$ cat src/rtl/dsp_result_collector.sv
// Collects DSP results: realigns the compare_res strobe to the programmed output delay, tags each result
// with its mode and buffers it in a FIFO behind a valid/ready stream. Optional DSP_COLLECT_STATS_EN adds capture/drop counters.
module dsp_result_collector #(
  parameter int WIDTH         = 16,
  parameter int PIPELINE_BITS = 3,
  parameter int FIFO_DEPTH    = 8
) (
  input  logic                             clk,
  input  logic                             rst_n,
  input  logic                             compare_res,
  input  logic [2*WIDTH-1:0]               dsp_out,
  input  logic [1:0]                       mode,
  input  logic [PIPELINE_BITS-1:0]         pipe_stages,
  output logic                             res_valid,
  input  logic                             res_ready,
  output logic [2*WIDTH-1:0]               res_data,
  output logic [1:0]                       res_mode,
  output logic [$clog2(FIFO_DEPTH):0]      fifo_count,
  output logic                             overflow,
  input  logic                             clr_overflow
`ifdef DSP_COLLECT_STATS_EN
  ,
  output logic [15:0]                      cap_cnt,
  output logic [15:0]                      drop_cnt
`endif
);

  localparam int DW = 2 * WIDTH;
  localparam int AW = $clog2(FIFO_DEPTH);
  localparam int CW = AW + 1;

  // Handshake: a result transfers on every rising edge where res_valid and res_ready are both 1;
  // res_valid never drops and the head never changes while res_ready is 0.

  logic [2:0]               stage [PIPELINE_BITS];
  logic [PIPELINE_BITS-1:0] pipe_reg;
  logic                     cap_v;
  logic [1:0]               cap_mode;

  logic [DW+1:0]            mem [FIFO_DEPTH];
  logic [AW-1:0]            wr_ptr;
  logic [AW-1:0]            rd_ptr;
  logic [AW-1:0]            rd_ptr_next;
  logic [CW-1:0]            count;
  logic [CW-1:0]            count_next;
  logic [DW+1:0]            wr_entry;
  logic [DW+1:0]            head_next;
  logic                     full;
  logic                     rd;
  logic                     wr;
  logic                     drop;

  // A zero delay bypasses the alignment stages; delays beyond the stage count never fire.
  always_comb begin
    cap_v    = 1'b0;
    cap_mode = 2'b00;
    if (pipe_stages == '0) begin
      cap_v    = compare_res;
      cap_mode = mode;
    end else begin
      for (int i = 0; i < PIPELINE_BITS; i++) begin
        if (pipe_reg == PIPELINE_BITS'(i + 1)) begin
          cap_v    = stage[i][2];
          cap_mode = stage[i][1:0];
        end
      end
    end
  end

  assign full     = (count == CW'(FIFO_DEPTH));
  assign rd       = res_valid & res_ready;
  assign wr       = cap_v & (~full | rd);
  assign drop     = cap_v & full & ~rd;
  assign wr_entry = {dsp_out, cap_mode};

  always_comb begin
    count_next = count;
    case ({wr, rd})
      2'b10:   count_next = count + CW'(1);
      2'b01:   count_next = count - CW'(1);
      default: count_next = count;
    endcase
    rd_ptr_next = rd ? rd_ptr + AW'(1) : rd_ptr;
    // The entry written this edge may itself become the new head.
    head_next = (wr && (wr_ptr == rd_ptr_next)) ? wr_entry : mem[rd_ptr_next];
  end

  always_ff @(posedge clk) begin
    if (rst_n && wr) begin
      mem[wr_ptr] <= wr_entry;
    end
  end

  always_ff @(posedge clk) begin
    if (!rst_n) begin
      for (int i = 0; i < PIPELINE_BITS; i++) begin
        stage[i] <= 3'b000;
      end
      pipe_reg  <= '0;
      wr_ptr    <= '0;
      rd_ptr    <= '0;
      count     <= '0;
      overflow  <= 1'b0;
      res_valid <= 1'b0;
      res_data  <= '0;
      res_mode  <= 2'b00;
    end else begin
      stage[0] <= {compare_res, mode};
      for (int i = 1; i < PIPELINE_BITS; i++) begin
        stage[i] <= stage[i-1];
      end
      pipe_reg  <= pipe_stages;
      if (wr) begin
        wr_ptr <= wr_ptr + AW'(1);
      end
      rd_ptr    <= rd_ptr_next;
      count     <= count_next;
      res_valid <= (count_next != '0);
      if (count_next != '0) begin
        {res_data, res_mode} <= head_next;
      end
      overflow  <= drop | (overflow & ~clr_overflow);
    end
  end

  assign fifo_count = count;

`ifdef DSP_COLLECT_STATS_EN
  always_ff @(posedge clk) begin
    if (!rst_n || clr_overflow) begin
      cap_cnt  <= 16'h0000;
      drop_cnt <= 16'h0000;
    end else begin
      if (wr && (cap_cnt != 16'hFFFF)) begin
        cap_cnt <= cap_cnt + 16'h0001;
      end
      if (drop && (drop_cnt != 16'hFFFF)) begin
        drop_cnt <= drop_cnt + 16'h0001;
      end
    end
  end
`endif

endmodule

$ cat config.mk
export PLATFORM = ihp-sg13g2
export DESIGN_NAME = dsp_result_collector
export DESIGN_NICKNAME = d
export VERILOG_FILES = /design/src/rtl/dsp_result_collector.sv
export SDC_FILE = /design/constraint.sdc
export NUM_CORES = 1
export LEC_CHECK = 0
export ABC_AREA = 1
export BUFFER_PORTS_ARGS = -buffer_cell sg13g2_buf_4
export CAP_MARGIN = 10
export CORE_MARGIN = 35
export CORE_UTILIZATION = 40
export CTS_BUF_LIST = sg13g2_buf_8
export DETAILED_ROUTE_END_ITERATION = 16
export GPL_TIMING_DRIVEN = 0
export PLACE_DENSITY_LB_ADDON = 0.05
export REMOVE_ABC_BUFFERS = 1
export SYNTH_ARGS = -nofsm -noshare
export SYNTH_HDL_FRONTEND = slang
export SYNTH_SLANG_ARGS = --single-unit
export TNS_END_PERCENT = 100
$ cat constraint.sdc
create_clock -name clk -period 5.62 [get_ports clk]
set_clock_uncertainty 0.1 [all_clocks]
set_input_delay 1.686 -clock clk [delete_from_list [all_inputs] [get_ports clk]]
set_output_delay 1.686 -clock clk [all_outputs]
set_load 0.005 [all_outputs]
After elaboration in Yosys (flattened, before gate mapping). Memories as Yosys holds them, arrays and structs flattened. A register that Yosys moved wholly into a read port is not among the register bits. Cells that the tools add are included.

Bits in latches: 0. Output and inout bits: 40. Bits in read-only memories: 0. Memories kept: 2. Bits in writable memories: 281. Word-level logic and storage cells: 52. Register bits: 15. Bits of input ports: 42.

Memory list: mem (words 8, width 34, rd ports 1, clocked after memory_dff 1, wr ports 1, line 40) `logic [DW+1:0] mem [FIFO_DEPTH];`; stage (words 3, width 3, rd ports 3, clocked after memory_dff 0, wr ports 3, line 35) `logic [2:0] stage [PIPELINE_BITS];`.

Shift-type cells: 0. Order comparisons: 0. Bitwise logic cells: 13. Add/sub/neg operators: 4. Mux-type cells: 17. Div/mod/pow operators: 0. Reductions and logical operators: 4. Eq/ne operators: 6. $mul: 0.

Operators by type and width (count): two-way mux 3 bit (4); two-way mux 1 bit (8); two-way mux 2 bit (4); one-hot mux 4 bit (2 select lines) (1); adder 3 x 1 -> 3 bit (second input constant) (2); == test 3 x 2 -> 1 bit (second input constant) (2); bitwise AND 1 bit (5); bitwise OR 1 bit (5); adder 4 x 1 -> 4 bit (second input constant) (1); == test 4 bit (second input constant) (1); nonzero test 4 bit (1); subtractor 4 x 1 -> 4 bit (second input constant) (1); == test 3 x 1 -> 1 bit (second input constant) (1); logical NOT 3 bit (1); NOT 1 bit (3); == test 2 x 1 -> 1 bit (second input constant) (1); == test 2 bit (second input constant) (1); logical AND 1 bit (1); logical NOT 1 bit (1).

Depth between registers and ports, before layout.
Word-level depth: 9. Gate-level depth with buffers: 20. Mapped depth without buffers: 17.

Worst setup path before layout. Ideal clock, no wire load.

Path type: input-to-reg. Start: input res_ready. End: register res_data[10], read port of mem. Buffers on the path: 4. Data required time: 5.402 ns. Arrival: 2.893 ns. Cell stages on the path: 14. Slack: 2.509 ns. Cell sequence: nand2_2 > inv_2 > nand2_1 > nor2b_1 > xnor2_1 > buf_4 > xnor2_1 > nand4_1 > buf_1 > buf_4 > buf_2 > o21ai_1 > nand2_2 > nor2b_2.

Word-level cells in the longest chain between the ends: 6. Elaborated cells on any way between the ends: 8.

Ends and longest elaborated chain: start, declared (line 15) `input logic res_ready,`; bitwise AND 1 bit * (line 71) `assign rd = res_valid & res_ready;`; bitwise OR 1 bit (line 72) `assign wr = cap_v & (~full | rd);`; bitwise AND 1 bit (line 72); == test 2 x 1 -> 1 bit / == test 2 bit (equally long branches) (line 78) `case ({wr, rd})`; one-hot mux 4 bit (2 select lines) (line 78); nonzero test 4 bit (line 119) `if (count_next != '0) begin`; end, declared (line 16) `output logic [2*WIDTH-1:0] res_data,`.

Mark *: on every way between the ends. The rest lies on a longest branch, timed or not. A chain may end at the register's enable or synchronous reset.

Worst setup path after layout.
Start: input res_ready. End: register res_data[4], read port of mem.

The elaborated chain is that of the path after synthesis.

==> impl_metrics.json <==
{
  "fmax_mhz": 223,
  "grt_overflow": 0,
  "maxCapViolations": 0,
  "post_cts_resized": 0,
  "vias": 13700,
  "firstDrtPassIters": 5,
  "place_ws_ns": 0.795,
  "numCtsBuffers": 51,
  "synth_flop_cell": "dfrbpq_1",
  "setup_violations": 0,
  "clk_pin_slew_ns": 0.03,
  "worstHoldEndpoint": "stage[0][5]$_SDFF_PN0_",
  "numClockSinks": 330,
  "worst_setup_path_end_kind": "flip-flop",
  "rows": 71,
  "yosysSeqAreaShare": 0.547,
  "worstHoldPathType": "reg2reg",
  "ys_ff_latch": 330,
  "clk-insertion-delay-late_ns": 0.31,
  "drc_errors": 0,
  "setup_slack_ns": 1.13,
  "top_register": "mem",
  "reg_top3": "mem: 272 flops, res_data: 32 flops, stage: 9 flops",
  "status": "finished clean",
  "grt_max_degree": 9,
  "routedWlPerCell_microns": 27.4,
  "r2r_end": "res_data[4]$_SDFFE_PN0P_",
  "synth_cell_types": 25,
  "worstPathMaxFanout": 8,
  "start_util": 0.406,
  "tightest_slew_ns": 0.366,
  "hpwl_mm": 51.4,
  "core_area_sq_um": 72900,
  "worst_ir_drop_vdd_v": 0.00525,
  "p_total_mw": 6.75,
  "netlist_area_sq_um": 29600,
  "cts-htree-levels": 3,
  "die_area_sq_um": 117000,
  "grt_pass1_wl_mm": 101,
  "cp-start-kind": "input pin",
  "port_buffers": 81,
  "finalWirelength_mm": 68.0,
  "drv_fanout": 0,
  "synth_top_area_frac": 0.547,
  "rrSetupSlack_ns": 2.38,
  "grt_usage": 0.0749,
  "maxSlewHeadroom": 0.854,
  "die_w_microns": 342,
  "reg2reg_depth": 18,
  "synth.area.top_cells": "dfrbpq_1 55%, o21ai_1 11%, nand2_1 10%",
  "diodes": 0,
  "regToRegStartpoint": "res_valid$_SDFF_PN0_",
  "die_y_microns": 342,
  "synth.avg_cell_area_sq_um": 15.2,
  "final_nets": 2518,
  "yosysWarnings": 2,
  "min_from": "stage[0][2]$_SDFF_PN0_",
  "synthTopCellsByCount": "426 x nand2_1, 361 x o21ai_1, 330 x dfrbpq_1",
  "period_minus_slack_ns": 4.49,
  "largest_reg_flops": 272,
  "yosysMostFrequentCell": "nand2_1",
  "power.density_nw_per_um2": 194,
  "ios": 82,
  "hold_buffers": 0,
  "cp.required_ns": 5.72,
  "critPathKind": "in2reg",
  "cts_root_buffer": "buf_8",
  "fin_crit_sh": 0.799,
  "final_max_slew_viol_count": 0,
  "report.final.hold_viol_count": 0,
  "critPathArrivalTime_ns": 4.59,
  "clk_path_buf_depth": 3,
  "synthCells": 1949,
  "power.leakage_nw": 2510,
  "via_per_inst": 5.51,
  "postCtsSetupBuffers": 0,
  "synthToLayoutAreaGrowth_pct": 17.5,
  "gp_congestion": 0.484,
  "synth_top_cell_by_area": "dfrbpq_1",
  "drive_gt1_frac": 0.0794,
  "rsz0062_at_grt": "false",
  "dr.first_iter.drc_count": 485,
  "antenna_left": 0,
  "cts_tree": "built",
  "grt_pass1_vias": 13900,
  "antenna_found_initial": 0,
  "hold_depth": 2,
  "tap_cells": 0
}
## how the worst max path moves through the flow
stage | from | cells after the start | slack [ns] | end
2_1_floorplan | res_ready | 13 | -1.80 | res_mode[0]$_SDFFE_PN0P_
3_3_place_gp | res_ready | 14 | -7.24 | res_mode[1]$_SDFFE_PN0P_
3_5_place_dp | res_ready | 19 | 0.80 | res_data[4]$_SDFFE_PN0P_
4_1_cts | res_ready | 19 | 1.14 | res_data[4]$_SDFFE_PN0P_
5_1_grt | res_ready | 19 | 0.89 | res_data[4]$_SDFFE_PN0P_
6_report | res_ready | 19 | 1.13 | res_data[4]$_SDFFE_PN0P_
## routing by layer
metal	GRT usage	share of wire	wire [microns]	vias to the layer above
Metal4	0.000928	0.018	1250	4
Metal3	0.132	0.48	32900	162
Metal2	0.169	0.50	33800	6199
Metal1	-	-	-	7300
Metal5	0	0.00013	9	-
## cell type report
type / instances / area, sq um
multi-input combinational: 1298 / 11200
sequential: 330 / 16200
clock inverter: 1 / 18.1
inverter: 175 / 963
timing repair buffer: 290 / 2690
tie: 330 / 2400
clock buffer: 57 / 1340
fill: 4464 / 38100
## cell families after synthesis
family / after synthesis / synth area share
compound gates: 447 / 0.137
simple gates: 842 / 0.236
mux: 4 / 0.00245
buf+inv: 320 / 0.0750
other cells: 1 / 0.000245
xor+xnor: 5 / 0.00245
flops: 330 / 0.547
## critical path, stage by stage
cell and delay [ns]:
buf_4 0.07, nand2_2 0.06, inv_2 0.06, nand2_1 0.09, nor2b_1 0.08, xnor2_1 0.10
buf_1 0.24, buf_1 0.33, buf_1 0.33, xnor2_1 0.12, nand4_1 0.06, buf_1 0.23
buf_1 0.26, buf_1 0.25, buf_1 0.27, nand2_1 0.10, o21ai_1 0.06, nand2_1 0.08
nor2b_2 0.10
## layout by cell type, fill, tap and decap left out, types with 6 or more instances in the layout
cell type,n
inv_1,171
nor3_1,6
buf_4,81
nor2b_2,31
nand2_2,18
nand3_1,182
buf_1,209
nand2b_1,131
o21ai_1,361
nor2b_1,11
dfrbpq_1,330
a21oi_1,84
buf_8,57
nand2_1,426
tiehi,330
nor2_1,28
## metrics by stage
step | hold slack, ns | cells | utilization | area (sq um) | TNS (ns)
finish | 0.168 | 2481 | 0.477 | 34800 | 0
global route | 0.183 | 2481 | 0.477 | 34800 | 0
CTS | 0.163 | 2481 | 0.477 | 34800 | 0
detailed placement | 0.153 | 2423 | 0.458 | 33400 | 0
global placement | 0.154 | 2214 | 0.437 | 31900 | -315.75
floorplan | 0.143 | 2133 | - | 30700 | -60.63
## where the power goes
group          internal (mW)  switching, mW  total, mW
combinational          0.739           1.00       1.74
clock                  0.750          0.622       1.37
sequential              3.56         0.0819       3.64
total                   5.04           1.70       6.75
No activity file was read; power rests on OpenSTA's default activity.
